==> src/rtl/pipe_pkg.sv <==
// Shared definitions for the RV32I pipeline control path.
package pipe_pkg;

    typedef enum logic {
        ST_RUN   = 1'b0,
        ST_DWAIT = 1'b1
    } hz_state_t;

    localparam logic [4:0]  REG_X0 = 5'd0;
    localparam logic [31:0] NOP    = 32'h00000013;  // addi x0, x0, 0

endpackage

==> src/rtl/pipe_hazard_ctrl_sat_counter.sv <==
// Saturating up-counter: holds at all-ones instead of wrapping.
module sat_counter #(
    parameter int W = 32
) (
    input  logic         clk,
    input  logic         rst,
    input  logic         inc,
    output logic [W-1:0] count
);

    always_ff @(posedge clk) begin
        if (rst)
            count <= '0;
        else if (inc && (count != '1))
            count <= count + W'(1);
    end

endmodule

==> src/rtl/pipe_hazard_ctrl.sv <==
// Stall/flush sequencer for the 5-stage pipeline: load-use, EX redirects and
// data-memory waits, with a redirect held across a wait and performance counters.
module pipe_hazard_ctrl
    import pipe_pkg::*;
#(
    parameter int TIMEOUT = 255,
    parameter int CNT_W   = 32
) (
    input  logic             clk,
    input  logic             rst,
    input  logic [4:0]       rs1D,
    input  logic [4:0]       rs2D,
    input  logic             use_rs2D,
    input  logic [4:0]       rdE,
    input  logic             mem_readE,
    input  logic             redirectE,
    input  logic             dmem_req,
    input  logic             dmem_ready,
    output logic             pc_en,
    output logic             stallD,
    output logic             flushD,
    output logic             stallE,
    output logic             flushE,
    output logic             stallM,
    output logic             redirect_sel,
    output logic             mem_timeout,
    output logic [CNT_W-1:0] stall_cnt,
    output logic [CNT_W-1:0] flush_cnt
);

    localparam logic [15:0] TMO = 16'(TIMEOUT);

    hz_state_t   state;
    logic        pend_redir;
    logic [15:0] wait_cnt;
    logic [15:0] wait_nxt;
    logic        lu;
    logic        dw;
    logic        redir_now;

    assign lu = mem_readE && (rdE != REG_X0) &&
                ((rdE == rs1D) || (use_rs2D && (rdE == rs2D)));
    assign dw = dmem_req && !dmem_ready;
    // A redirect held through a wait replays on the release cycle.
    assign redir_now = redirectE || ((state == ST_DWAIT) && pend_redir);

    always_comb begin
        // NOTE: every output gets a default first so no path infers a latch.
        pc_en        = 1'b1;
        stallD       = 1'b0;
        flushD       = 1'b0;
        stallE       = 1'b0;
        flushE       = 1'b0;
        stallM       = 1'b0;
        redirect_sel = 1'b0;
        wait_nxt     = 16'd1;
        if (state == ST_DWAIT)
            wait_nxt = (wait_cnt >= TMO) ? wait_cnt : wait_cnt + 16'd1;
        if (!rst) begin
            if (dw) begin
                pc_en  = 1'b0;
                stallD = 1'b1;
                stallE = 1'b1;
                stallM = 1'b1;
            end else if (redir_now) begin
                // The ID instruction is squashed, so a coincident load-use is moot.
                redirect_sel = 1'b1;
                flushD       = 1'b1;
                flushE       = 1'b1;
            end else if (lu) begin
                pc_en  = 1'b0;
                stallD = 1'b1;
                flushE = 1'b1;
            end
        end
    end

    always_ff @(posedge clk) begin
        // NOTE: sequential state uses non-blocking assignments only.
        if (rst) begin
            state       <= ST_RUN;
            pend_redir  <= 1'b0;
            wait_cnt    <= 16'd0;
            mem_timeout <= 1'b0;
        end else if (dw) begin
            state      <= ST_DWAIT;
            pend_redir <= pend_redir || redirectE;
            wait_cnt   <= wait_nxt;
            if (wait_nxt == TMO)
                mem_timeout <= 1'b1;
        end else begin
            state      <= ST_RUN;
            pend_redir <= 1'b0;
            wait_cnt   <= 16'd0;
        end
    end

    sat_counter #(.W(CNT_W)) u_stall_cnt (
        .clk   (clk),
        .rst   (rst),
        .inc   (!pc_en),
        .count (stall_cnt)
    );

    sat_counter #(.W(CNT_W)) u_flush_cnt (
        .clk   (clk),
        .rst   (rst),
        .inc   (flushD),
        .count (flush_cnt)
    );

endmodule

==> config.mk <==
export PLATFORM = ihp-sg13g2
export DESIGN_NAME = pipe_hazard_ctrl
export DESIGN_NICKNAME = d
export VERILOG_FILES = /design/src/rtl/pipe_pkg.sv /design/src/rtl/pipe_hazard_ctrl_sat_counter.sv /design/src/rtl/pipe_hazard_ctrl.sv
export SDC_FILE = /design/constraint.sdc
export NUM_CORES = 1
export LEC_CHECK = 0
export CORE_AREA = 24 24 160 163
export CTS_CLUSTER_SIZE = 7
export DETAILED_ROUTE_END_ITERATION = 10
export DIE_AREA = 0 0 184 187
export DONT_BUFFER_PORTS = 1
export PLACE_DENSITY = 0.66
export SYNTH_ARGS = -nofsm -noshare
export SYNTH_HDL_FRONTEND = slang
export SYNTH_SLANG_ARGS = --single-unit
==> constraint.sdc <==
create_clock -name clk -period 4.3 [get_ports clk]
set_clock_uncertainty 0.15 [all_clocks]
set_input_delay 0.215 -clock clk [delete_from_list [all_inputs] [get_ports clk]]
set_output_delay 0.215 -clock clk [all_outputs]
set_load 0.03 [all_outputs]
-- Word level (Yosys, flattened, before mapping)
Cells that the tools add are included.
- input bits: 22
- output and inout bits: 72
- flip-flop bits (word level): 83
- word-level logic and storage cells: 49
- add/sub/neg operators: 3
- $lt $le $gt $ge: 1
- bitwise logic cells: 1
- reduce and logical (&&, ||, !) cells: 15
- multiplexer cells: 18
- equality and inequality tests: 5
- operators with widths (kind ; number):
    adder 32 x 1 -> 32 bit (second input constant) ; 2
    != test 32 bit (second input constant) ; 2
    two-way mux 16 bit ; 2
    adder 16 x 1 -> 16 bit (second input constant) ; 1
    equality test 16 x 8 -> 1 bit (second input constant) ; 1
    greater-or-equal comparator 16 x 8 -> 1 bit (second input constant) ; 1
    two-way mux 1 bit ; 16
    equality test 5 bit ; 2
    logical AND 1 bit ; 7
    nonzero test 5 bit ; 1
    logical OR 1 bit ; 3
    zero test 1 bit ; 2
    AND reduction 2 bit ; 1
    OR reduction 2 bit ; 1
    inverter 1 bit ; 1

-- Depth between registers and ports, before layout
Gate-level depths: netlist of run 1.
- word-level depth: 10
- mapped depth: 9
- gate-level depth less buffers: 7

-- Cells and area by module
From an unflattened synthesis of run 1, not the netlist that was laid out.
- cell total of the unflattened synthesis: 491
- area, all modules: 8155.7 µm²
- modules (own cells, without submodules) (module ; sequential area each (µm²) ; cells each ; instances ; area each (µm²)):
    sat_counter ; 1567.6 ; 193 ; 2 ; 3169.8
    pipe_hazard_ctrl ; 930.8 ; 105 ; 1 ; 1816.2

-- Least setup slack after synthesis of run 1
No wires, ideal clock.
- path kind: register to register
- start point: reg u_stall_cnt.count[18]
- end point: reg u_stall_cnt.count[29]
- setup slack: 2715 ps
- stages on the path, launching flop included: 8
- path buffers: 1
- period minus slack after synthesis: 1585 ps
- arrival time: 1308 ps
- path through: dfrbpq_1 nand4_1 or2_2 buf_2 nor4_2 and3_1 nand3_1 a21oi_1
- word-level cells in the longest chain between the ends: 2
- elaborated cells on any way between the ends: 3
- classes of those cells: 1 x add/sub; 1 x eq/ne; 1 x reduce/logical
- RTL lines (element ; RTL line ; RTL):
    from (decl) ; pipe_hazard_ctrl_sat_counter.sv:8 ; output logic [W-1:0] count
    from (signal assigned) ; pipe_hazard_ctrl_sat_counter.sv:15 ; count <= count + W'(1);
    branches (longest 2 deep; another with adder 32 x 1 -> 32 bit) ; n/a ;
Several ways; the timed one is not identified.
A chain may end at the register's enable or synchronous reset.

-- Worst setup path in the final report of run 1
- start point: in dmem_ready
- end point: out stallD
- word-level cells in the longest chain between the ends: 4
- RTL lines (element ; RTL line ; RTL):
    from (decl) ; pipe_hazard_ctrl.sv:18 ; input logic dmem_ready,
    zero test 1 bit ; pipe_hazard_ctrl.sv:43 ; assign dw = dmem_req && !dmem_ready;
    logical AND 1 bit ; pipe_hazard_ctrl.sv:43 ;
    two-way mux 1 bit ; pipe_hazard_ctrl.sv:60 ; if (dw) begin
    two-way mux 1 bit ; pipe_hazard_ctrl.sv:59 ; if (!rst) begin
    to (decl) ; pipe_hazard_ctrl.sv:20 ; output logic stallD,
No other way between the ends.

==> out/summary.json, run 1 <==
{
  "status": "complete, but fails checks",
  "violated_checks": "fanout limit",
  "vias_in_the_first_global_route": 3471,
  "synth_warnings": 1,
  "netSwitchingPower_mw": 0.245,
  "synth-main-ff-cell": "sg13g2_dfrbpq_1",
  "setup.worst_path.class": "in -> out",
  "tritoncts.num_buffers": 17,
  "worst_margin_pin_slew_ps": 442,
  "seq_power_share_pct": 65.8,
  "power.ir.vdd_worst_mv": 3.34,
  "setup_fix_bufs_post_cts": 0,
  "tapCellCount": 0,
  "std_cell_rows": 36,
  "numClockSinks": 83,
  "max_freq_mhz": 413,
  "area_delta_synth_final_pct": 12.7,
  "buffer_cell_driving_the_clock_tree_root": "sg13g2_buf_4",
  "setup_violations": 0,
  "gate_count_post_synth": 507,
  "via_per_instance_ratio": 5.83,
  "detail_route.iter0.violations": 203,
  "core_area_um2": 18500,
  "design.portCount": 94,
  "finalWirelength_um": 15900,
  "wl_per_cell_um": 26.0,
  "gp_congestion": 0.514,
  "post-route-period-util_pct": 56.3,
  "timing.hold.ws_ps": 113,
  "power.share.combinational_pct": 2.8,
  "most_frequent_cells_in_the_layout": "sg13g2_dfrbpq_1, sg13g2_tiehi, sg13g2_nor2_1",
  "power_switching_share_pct": 15.4,
  "layout_min_cycle_time_ps": 2420,
  "power.density_nw_per_um2": 171,
  "drv_fanout": 1,
  "die-area_um2": 34400,
  "hpwl_um": 11900,
  "grt_first_pass_wirelength_um": 24000,
  "post_cts_resize_count": 0,
  "post_synth_instance_area_um2": 8290,
  "relSlewSlack_pct": 82.4,
  "drt_pass1_iterations": 4,
  "min_path_type": "in -> reg",
  "timing.critical_path.arrival_ps": 2060,
  "io_buffers": 0,
  "setup_tns_ps": 0,
  "setup_repair_after_global_routing_missed_its_margin": "false",
  "fillers": 1068,
  "internal-power_mw": 1.35,
  "grt.overflow.total": 0,
  "globalRouteTotalUtil_pct": 6.19,
  "final_cell_count_no_fill": 614,
  "htreeDepth": 4,
  "worstSetupStartpointType": "primary input",
  "tritoncts": "built",
  "postRouteAntennaNets": 0,
  "clkLatencyLatePin_ps": 340,
  "number_of_instances_in_the_placed_design": 564,
  "drv_slew": 0,
  "chipHeight_um": 187,
  "syn_area_per_cell_um2": 16.4,
  "post-route-drc-count": 0,
  "synthDistinctLibCells": 33,
  "cts-hold-fix-buffers": 6,
  "seq_area_frac_synth_pct": 49.0,
  "cp_max_fo": 8,
  "cap_viol_max_count": 0,
  "layout.core_utilization_pct": 50.6,
  "end_kind": "output port",
  "maximum_number_of_pins_on_one_net_before_global_route_repair": 77,
  "static-leakage-power_nw": 603,
  "clock_transition_at_the_registers_of_the_reported_paths_ps": 30,
  "grt_antenna_before_repair": 0,
  "crit_required_ps": 3930,
  "dr_total_vias": 3577,
  "start_util_pct": 44.8,
  "share_clk_of_total_power_pct": 31.3,
  "fp.dieW_um": 184,
  "timing_hold_violations_final": 0,
  "antenna_cells": 0,
  "layout_cell_share_with_drive_strength_beyond_1_pct": 3.75,
  "longest_clk_path_bufs": 2,
  "postSynthRegisterBits": 83,
  "number_of_nets_in_the_layout": 625
}
-- Yosys cell counts (13+ instances only) --
cell type | number | area, µm²
sg13g2_and4_1 | 13 | 189
sg13g2_and2_1 | 24 | 218
sg13g2_dfrbpq_1 | 83 | 4070
sg13g2_nor2b_1 | 20 | 181
sg13g2_xnor2_1 | 20 | 290
sg13g2_inv_1 | 28 | 152
sg13g2_o21ai_1 | 13 | 118
sg13g2_nor2_1 | 63 | 457
sg13g2_nand4_1 | 26 | 283
sg13g2_a21oi_1 | 25 | 227
sg13g2_mux2_1 | 17 | 308
sg13g2_nand3_1 | 37 | 336
sg13g2_xor2_1 | 20 | 290
sg13g2_nor3_1 | 19 | 172
sg13g2_nand2_1 | 15 | 109
sg13g2_buf_1 | 23 | 167
-- routing by layer --
layer	vias up	GRT usage, %	wire length (µm)
Metal4	0	0	156
Metal2	1605	16.2	8870
Metal3	35	9.43	6910
Metal5	-	0	0
Metal1	1937	-	-
-- final cells by class --
| class | count | area (µm²) | share of cell area [%] |
|---|---|---|---|
| clock buffers | 17 | 392 | 4.19 |
| clock inverters | 13 | 70.8 | 0.757 |
| inverters | 28 | 152 | 1.63 |
| multi-input cells | 361 | 3800 | 40.6 |
| flip-flops and latches | 83 | 4070 | 43.5 |
| tie cells | 83 | 602 | 6.45 |
| repair buffers | 29 | 265 | 2.83 |
-- flip-flops by register name (all words and copies together), names as in the netlist --
signal and count:
mem_timeout 1, u_stall_cnt.count 32, u_flush_cnt.count 32, pend_redir 1
state 1, wait_cnt 16
-- worst paths after layout --
kind	startpoint	endpoint	slack [ps]	cells past startpoint
setup / recovery	dmem_ready	stallD	1880	8
hold / removal	redirectE	u_flush_cnt.count[0]	110	4
setup reg to reg	state	u_stall_cnt.count[30]	2120	9
hold reg to reg	wait_cnt[13]	wait_cnt[13]	120	1
-- worst max-delay path, cell delays in order --
cell and delay [ps]:
sg13g2_dlygate4sd3_1 360, sg13g2_nor2b_1 90, sg13g2_dlygate4sd3_1 410, sg13g2_nand2_1 110, sg13g2_o21ai_1 200, sg13g2_buf_1 220, sg13g2_buf_1 180, sg13g2_buf_1 270
-- kinds of logic after synthesis --
group	after synthesis	share of synthesized area, %
simple gates	252	28.7
flops	83	49.0
buf+inv	62	5.06
compound gates	52	6.37
xor+xnor	40	7.00
mux	17	3.72
other cells	1	0.0875
-- power by group through the flow --
stage | Clock, mW | Sequential (mW) | Combinational [mW]
4_1_cts | 0.516 | 1.05 | 0.0423
6_report | 0.499 | 1.05 | 0.0453
5_1_grt | 0.545 | 1.05 | 0.0512
3_5_place_dp | 0 | 1.06 | 0.0314
2_1_floorplan | 0 | 1.06 | 0.0341
3_3_place_gp | 0 | 1.06 | 0.0305
-- stage by stage --
stage	total power, mW	worst slack, ps	area, µm²
2_1_floorplan	1.09	2720	8890
3_3_place_gp	1.09	2090	8680
3_5_place_dp	1.09	1960	8680
4_1_cts	1.61	1850	9240
5_1_grt	1.64	1710	9350
6_report	1.59	1880	9350
(Power assumes the default switching activity.)
==> run 2: changes to the inputs <==
PLACE_DENSITY = 0.68   (was 0.66)
clock period = 2 ns   (was 4.3 ns; I/O delays follow)
==> run 2 against run 1 <==
Effect of this change:
- the flow finishes with violations (hold timing, fanout limit)
- clock power rose by 110%
- final cell count grew 15%
- flip-flop and latch count unchanged
- die area unchanged
- sequential share of layout area shrank 4.4 points
- first-iteration DRC count down 2.0%
- clock-buffer cell count stayed put
- power rose by 120%
- sequential power rose by 110%
- via count is 13% higher
- largest cell class unchanged
==> out/summary.json, run 2 (synthesized netlist as in run 1, its figures left out) <==
{
  "power.density": {"value": 328, "unit": "nW/µm²", "change": "+92%"},
  "netSwitchingPower": {"value": 0.523, "unit": "mW", "change": "+110%"},
  "static-leakage-power": {"value": 554, "unit": "nW", "change": "-8.2%"},
  "post-route-drc-count": {"value": 0, "change": "unchanged"},
  "share_clk_of_total_power": {"value": 31.3, "unit": "%", "change": "about the same"},
  "fp.dieW": {"value": 184, "unit": "µm", "change": "unchanged"},
  "postRouteAntennaNets": {"value": 0, "change": "unchanged"},
  "metal3WireLength": {"value": 7140, "unit": "µm", "change": "+3.4%"},
  "detail_route.iter0.violations": {"value": 199, "change": "-2.0%"},
  "fillers": {"value": 1019, "change": "-4.6%"},
  "layout_top_registers": "u_flush_cnt.count: 32 flops, u_stall_cnt.count: 32 flops, wait_cnt: 16 flops",
  "worstSetupStartpointType": "flip-flop",
  "seqCellArea": {"value": 4080, "unit": "µm²", "change": "+0.45%"},
  "cp_max_fo": {"value": 5, "change": "-3"},
  "clock_transition_at_the_registers_of_the_reported_paths": {"value": 40, "unit": "ps", "change": "about the same"},
  "power.ir.vdd_worst": {"value": 13.6, "unit": "mV", "change": "+310%"},
  "timing.hold.ws": {"value": -301, "unit": "ps", "change": "-414 ps"},
  "hpwl": {"value": 12400, "unit": "µm", "change": "+4.3%"},
  "htreeDepth": {"value": 4, "change": "unchanged"},
  "die-area": {"value": 34400, "unit": "µm²", "change": "unchanged"},
  "seq_power_share": {"value": 65.7, "unit": "%", "change": "about the same"},
  "violated_checks": "hold timing, fanout limit",
  "grt.overflow.total": {"value": 0, "change": "unchanged"},
  "tritoncts": "built",
  "gp_congestion": {"value": 0.522, "change": "+1.6%"},
  "timing_hold_violations_final": {"value": 1, "change": "+1"},
  "relSlewSlack": {"value": 87.0, "unit": "%", "change": "+4.6 points"},
  "timing.critical_path.arrival": {"value": 1970, "unit": "ps", "change": "-90 ps"},
  "max_freq_mhz": 524,
  "via_per_instance_ratio": {"value": 5.72, "change": "-1.9%"},
  "design_power_total": {"value": 3.43, "unit": "mW", "change": "+120%"},
  "grt_antenna_before_repair": {"value": 0, "change": "unchanged"},
  "layout_cell_share_with_drive_strength_beyond_1": {"value": 6.96, "unit": "%", "change": "+3.2 points"},
  "power.share.combinational": {"value": 3.1, "unit": "%", "change": "+0.3 points"},
  "status": "complete, but fails checks",
  "design.portCount": {"value": 94, "change": "unchanged"},
  "drv_fanout": {"value": 1, "change": "unchanged"},
  "clkLatencyLatePin": {"value": 340, "unit": "ps", "change": "about the same"},
  "number_of_nets_in_the_layout": {"value": 715, "change": "+14%"},
  "layout_min_cycle_time_ps": 1910,
  "dr_total_vias": {"value": 4025, "change": "+13%"},
  "routed-wl-metal4": {"value": 283, "unit": "µm", "change": "+81%"},
  "place_worst_setup_slack": {"value": 257, "unit": "ps", "change": "-1700 ps"},
  "setup_tns": {"value": 0, "unit": "ps", "change": "unchanged"},
  "globalRouteTotalUtil": {"value": 6.96, "unit": "%", "change": "+0.77 points"},
  "numClockSinks": {"value": 83, "change": "unchanged"},
  "std_cell_rows": {"value": 36, "change": "unchanged"},
  "core_area": {"value": 18500, "unit": "µm²", "change": "unchanged"},
  "maximum_number_of_pins_on_one_net_before_global_route_repair": {"value": 43, "change": "-44%"},
  "metal2Wirelength": {"value": 9910, "unit": "µm", "change": "+12%"},
  "tapCellCount": {"value": 0, "change": "unchanged"},
  "layout.core_utilization": {"value": 56.6, "unit": "%", "change": "+6.0 points"},
  "ff2ff_setup_slack": {"value": 90, "unit": "ps", "change": "-2030 ps"},
  "multi_input_area": {"value": 3820, "unit": "µm²", "change": "+0.62%"},
  "tritoncts.num_buffers": {"value": 17, "change": "unchanged"},
  "most_frequent_cells_in_the_layout": "sg13g2_tiehi, sg13g2_dfrbpq_1, sg13g2_nor2_1, sg13g2_buf_1, sg13g2_dlygate4sd3_1",
  "worst_margin_pin_slew": {"value": 325, "unit": "ps", "change": "-116 ps"},
  "most_common_cell_after_layout_fill_and_taps_aside": "sg13g2_tiehi",
  "vias_in_the_first_global_route": {"value": 4006, "change": "+15%"},
  "internal-power": {"value": 2.91, "unit": "mW", "change": "+120%"},
  "drv_slew": {"value": 0, "change": "unchanged"},
  "wl_per_cell": {"value": 24.6, "unit": "µm", "change": "-5.1%"},
  "longest_clk_path_bufs": {"value": 2, "change": "unchanged"},
  "cts-hold-fix-buffers": {"value": 46, "change": "+40"},
  "power_switching_share": {"value": 15.2, "unit": "%", "change": "-0.12 points"},
  "finalWirelength": {"value": 17300, "unit": "µm", "change": "+8.8%"},
  "chipHeight": {"value": 187, "unit": "µm", "change": "unchanged"},
  "drt_pass1_iterations": {"value": 4, "change": "unchanged"},
  "antenna_cells": {"value": 0, "change": "unchanged"},
  "setup.worst_path.class": "reg -> reg",
  "end_kind": "flip-flop",
  "grt_first_pass_wirelength": {"value": 27100, "unit": "µm", "change": "+13%"},
  "cap_viol_max_count": {"value": 0, "change": "unchanged"},
  "min_path_type": "in -> reg",
  "io_buffers": {"value": 0, "change": "unchanged"},
  "area_delta_synth_final_pct": 26.1,
  "rr_worst_depth": {"value": 9, "change": "unchanged"},
  "post-route-period-util_pct": 95.4,
  "setup_violations": {"value": 0, "change": "unchanged"},
  "crit_required": {"value": 2060, "unit": "ps", "change": "-1870 ps"},
  "setup_ws": {"value": 91.2, "unit": "ps", "change": "-1790 ps"},
  "start_util": {"value": 44.8, "unit": "%", "change": "unchanged"},
  "hold_depth": {"value": 1, "change": "-3"},
  "buffer_cell_driving_the_clock_tree_root": "sg13g2_buf_4"
}
-- run 2: cell type report --
| type | count | area share (%) |
|---|---|---|
| flip-flops and latches | 83 | 39.1 |
| clock inverters | 13 | 0.677 |
| clock buffers | 17 | 3.75 |
| multi-input cells | 361 | 36.5 |
| tie cells | 83 | 5.76 |
| repair buffers | 119 | 12.7 |
| inverters | 28 | 1.46 |
-- run 2: per-layer routing --
| metal | global-route usage (%) | share of wire [%] |
|---|---|---|
| Metal2 | 18.2 | 57 |
| Metal3 | 10.6 | 41 |
| Metal4 | 0 | 1.6 |
| Metal5 | 0 | 0 |
-- run 2: worst paths after layout --
check,startpoint,end
setup / recovery,u_stall_cnt.count[23],u_stall_cnt.count[25]
hold / removal,rst,u_stall_cnt.count[10]
setup reg to reg,u_stall_cnt.count[23],u_stall_cnt.count[25]
hold reg to reg,wait_cnt[9],wait_cnt[9]
-- run 2: power groups by stage --
stage               Combinational (mW)  Sequential, mW  Clock [mW]
detailed placement              0.0775            2.28           0
global route                     0.117            2.25        1.18
floorplan                       0.0733            2.28           0
finish                           0.105            2.25        1.07
global placement                0.0757            2.28           0
CTS                             0.0974            2.25        1.10
-- run 2: per-stage QoR --
step,area [µm²],cells
after floorplan,8890,589
after global placement,9050,612
after detailed placement,9050,612
after CTS,10300,690
after global routing,10500,704
final,10500,704
-- run 2: critical path, stage by stage (launching register included) --
cell and delay (ps):
sg13g2_dfrbpq_2 250, sg13g2_nand4_1 190, sg13g2_nor4_2 230, sg13g2_buf_1 140, sg13g2_nand3b_1 90, sg13g2_buf_4 110
sg13g2_nor2_1 50, sg13g2_a21o_1 120, sg13g2_a21oi_1 80, sg13g2_dlygate4sd3_1 390
-- run 2: repair_timing --
item,CTS,global route
resized for setup,0,17
setup buffers,2,10
gates cloned,0,0
endpoints found under the setup margin,1,26
pin swaps,1,6
hold endpoints to repair,67,1
==> run 3: changes to the inputs <==
BUFFER_PORTS_ARGS = -buffer_cell sg13g2_buf_2   (was not set)
CTS_CLUSTER_DIAMETER = 200   (was not set)
CTS_CLUSTER_SIZE = 6   (was 7)
DONT_BUFFER_PORTS = not set   (was 1)
PLACE_DENSITY = 0.75   (was 0.68)
==> run 3 against run 2 <==
Effect of this change:
- the run ends with fanout limit unresolved
- critical path type is now reg -> out
- worst setup slack improved by 130 ps
- global-route usage fell by 0.41 points
- highest routed layer unchanged
- utilization fell by 1.1 points
- hold slack improved by 350 ps
- critical path depth fell by 1
- sequential power barely moved
- power rose by 0.64%
- design area fell by 2.0%
- flip-flop and latch count did not move
==> out/summary.json, run 3 (synthesized netlist as in run 1, its figures left out) <==
{
  "post-route-period-util": {"value": 88.9, "unit": "%", "change": "-6.5 points"},
  "maximum_number_of_pins_on_one_net_before_global_route_repair": {"value": 17, "change": "-60%"},
  "most_common_cell_after_layout_fill_and_taps_aside": "sg13g2_buf_2",
  "start_util": {"value": 44.8, "unit": "%", "change": "unchanged"},
  "hpwl": {"value": 13200, "unit": "µm", "change": "+6.5%"},
  "post_cts_resize_count": {"value": 0, "change": "unchanged"},
  "path_buf_inv": {"value": 4, "change": "+1"},
  "placedInstanceArea": {"value": 9670, "unit": "µm²", "change": "+6.9%"},
  "worstSetupStartpointType": "flip-flop",
  "clock_transition_at_the_registers_of_the_reported_paths": {"value": 30, "unit": "ps", "change": "about the same"},
  "cap_viol_max_count": {"value": 0, "change": "unchanged"},
  "design.portCount": {"value": 94, "change": "unchanged"},
  "io_buffers": {"value": 93, "change": "+93"},
  "postRouteAntennaNets": {"value": 0, "change": "unchanged"},
  "most_frequent_cells_in_the_layout": "sg13g2_buf_2, sg13g2_dfrbpq_1, sg13g2_tiehi",
  "timing.critical_path.arrival": {"value": 1530, "unit": "ps", "change": "-440 ps"},
  "layout.core_utilization": {"value": 55.4, "unit": "%", "change": "-1.1 points"},
  "drv_fanout": {"value": 1, "change": "unchanged"},
  "static-leakage-power": {"value": 558, "unit": "nW", "change": "+0.78%"},
  "violated_checks": "fanout limit",
  "relSlewSlack": {"value": 83.6, "unit": "%", "change": "-3.4 points"},
  "vias_in_the_first_global_route": {"value": 3984, "change": "-0.55%"},
  "clkLatencyLatePin": {"value": 340, "unit": "ps", "change": "about the same"},
  "grt_first_pass_wirelength": {"value": 25800, "unit": "µm", "change": "-4.7%"},
  "die-area": {"value": 34400, "unit": "µm²", "change": "unchanged"},
  "cells_along_the_critical_path": "a21oi_1, nand2_1, or2_1, o21ai_1, buf_2, buf_8, buf_1, buf_2",
  "final_design_area_no_fill": {"value": 10200, "unit": "µm²", "change": "-2.0%"},
  "chipHeight": {"value": 187, "unit": "µm", "change": "unchanged"},
  "rr_worst_depth": {"value": 6, "change": "-3"},
  "power.ir.vdd_worst": {"value": 2.58, "unit": "mV", "change": "-81%"},
  "finalWirelength": {"value": 16300, "unit": "µm", "change": "-5.8%"},
  "critical-path-top-delay-family": "buffers and inverters",
  "seqCellArea": {"value": 4070, "unit": "µm²", "change": "-0.44%"},
  "power.density": {"value": 337, "unit": "nW/µm²", "change": "+2.7%"},
  "setup_repair_after_global_routing_missed_its_margin": "false",
  "detail_route.iter0.violations": {"value": 162, "change": "-19%"},
  "setup.worst_path.class": "reg -> out",
  "antenna_cells": {"value": 0, "change": "unchanged"},
  "min_path_type": "in -> reg",
  "worst_margin_pin_slew": {"value": 411, "unit": "ps", "change": "+86.0 ps"},
  "place_worst_setup_slack": {"value": 166, "unit": "ps", "change": "-91.3 ps"},
  "slowest_delay": {"value": 210, "unit": "ps", "change": "-180 ps"},
  "multi_input_area": {"value": 3800, "unit": "µm²", "change": "-0.62%"},
  "tapCellCount": {"value": 0, "change": "unchanged"},
  "htreeDepth": {"value": 4, "change": "unchanged"},
  "drt_pass1_iterations": {"value": 4, "change": "unchanged"},
  "final_cell_count_no_fill": {"value": 713, "change": "+1.3%"},
  "grt.overflow.total": {"value": 0, "change": "unchanged"},
  "dr_total_vias": {"value": 3951, "change": "-1.8%"},
  "setup_ws": {"value": 221, "unit": "ps", "change": "+130 ps"},
  "max_freq": {"value": 562, "unit": "MHz", "change": "+7.3%"},
  "wl_per_cell": {"value": 22.9, "unit": "µm", "change": "-7.0%"},
  "crit_required": {"value": 1750, "unit": "ps", "change": "-310 ps"},
  "drv_slew": {"value": 0, "change": "unchanged"},
  "design_power_total": {"value": 3.45, "unit": "mW", "change": "+0.64%"},
  "status": "complete, but fails checks",
  "tritoncts.num_buffers": {"value": 17, "change": "unchanged"},
  "fillers": {"value": 1037, "change": "+1.8%"},
  "gp_congestion": {"value": 0.525, "change": "+0.56%"},
  "timing.hold.ws": {"value": 45.7, "unit": "ps", "change": "+347 ps"},
  "fp.dieW": {"value": 184, "unit": "µm", "change": "unchanged"},
  "number_of_instances_in_the_placed_design": {"value": 675, "change": "+10%"},
  "tritoncts": "built",
  "timing.critical_path.mode_cell": "sg13g2_buf_2",
  "number_of_nets_in_the_layout": {"value": 724, "change": "+1.3%"},
  "via_per_instance_ratio": {"value": 5.54, "change": "-3.1%"},
  "timing_hold_violations_final": {"value": 0, "change": "-1"},
  "grt_antenna_before_repair": {"value": 0, "change": "unchanged"},
  "slowest_stage": "sg13g2_dfrbpq_1",
  "layout_cell_share_with_drive_strength_beyond_1": {"value": 16.5, "unit": "%", "change": "+9.6 points"},
  "post-route-drc-count": {"value": 0, "change": "unchanged"},
  "area_delta_synth_final_pct": 23.6,
  "buffer_cell_driving_the_clock_tree_root": "sg13g2_buf_4",
  "std_cell_rows": {"value": 36, "change": "unchanged"},
  "ff2ff_setup_slack": {"value": 240, "unit": "ps", "change": "+150 ps"},
  "longest_clk_path_bufs": {"value": 2, "change": "unchanged"},
  "critical_path_depth": {"value": 8, "change": "-1"},
  "hold_depth": {"value": 4, "change": "+3"},
  "globalRouteTotalUtil": {"value": 6.55, "unit": "%", "change": "-0.41 points"},
  "layout_min_cycle_time": {"value": 1780, "unit": "ps", "change": "-130 ps"},
  "numClockSinks": {"value": 83, "change": "unchanged"},
  "end_kind": "output port",
  "setup_tns": {"value": 0, "unit": "ps", "change": "unchanged"},
  "setup_violations": {"value": 0, "change": "unchanged"},
  "layout_top_registers": "u_flush_cnt.count: 32 flops, u_stall_cnt.count: 32 flops, wait_cnt: 16 flops",
  "core_area": {"value": 18500, "unit": "µm²", "change": "unchanged"},
  "cp_max_fo": {"value": 8, "change": "+3"}
}
-- run 3: cell count changes in the layout (fill, tap and decap cells not counted), moves of 2 or more --
cell	delta
sg13g2_nor3_2	-2
sg13g2_dfrbpq_2	-10
sg13g2_buf_4	-2
sg13g2_nor3_1	+2
sg13g2_dlygate4sd3_1	-40
sg13g2_and4_2	-2
sg13g2_dfrbpq_1	+10
sg13g2_buf_1	-35
sg13g2_buf_2	+87
sg13g2_and4_1	+2
-- run 3: report_power, final --
part	switching, mW	internal (mW)	total (mW)
logic	0.0802	0.0446	0.125
registers	0.00433	2.25	2.25
clock network	0.451	0.623	1.07
-- run 3: routing by layer --
| layer | vias up | routed length [µm] | global-route usage (%) | share of wire (%) |
|---|---|---|---|---|
| Metal5 | - | 0 | 0 | 0 |
| Metal4 | 0 | 363 | 0 | 2.2 |
| Metal3 | 95 | 6530 | 9.34 | 40 |
| Metal2 | 1726 | 9430 | 17.9 | 58 |
| Metal1 | 2130 | - | - | - |
-- run 3: worst min-delay path, delay by kind of cell --
kind,cells,cell delay (ps)
and+or+nand+nor,2,190
buffers and inverters,2,190
-- run 3: area by class of cell --
class | count | area share (%)
sequential | 83 | 39.7
multi-input combinational | 361 | 37.1
timing repair buffer | 128 | 11.3
tie | 83 | 5.88
clock buffer | 17 | 3.83
inverter | 28 | 1.49
clock inverter | 13 | 0.691
-- run 3: final timing paths --
check,startpoint,endpoint
worst max register to register,u_flush_cnt.count[8],u_flush_cnt.count[28]
worst min-delay path,dmem_req,state
worst max-delay path,state,stallD
worst min register to register,wait_cnt[15],wait_cnt[15]
-- run 3: what timing repair did --
action / 4_1_cts / 5_1_grt
hold buffers: 5 / 0
setup endpoints to repair: 0 / 2
hold endpoints to repair: 11 / 0
setup buffers: 0 / 3
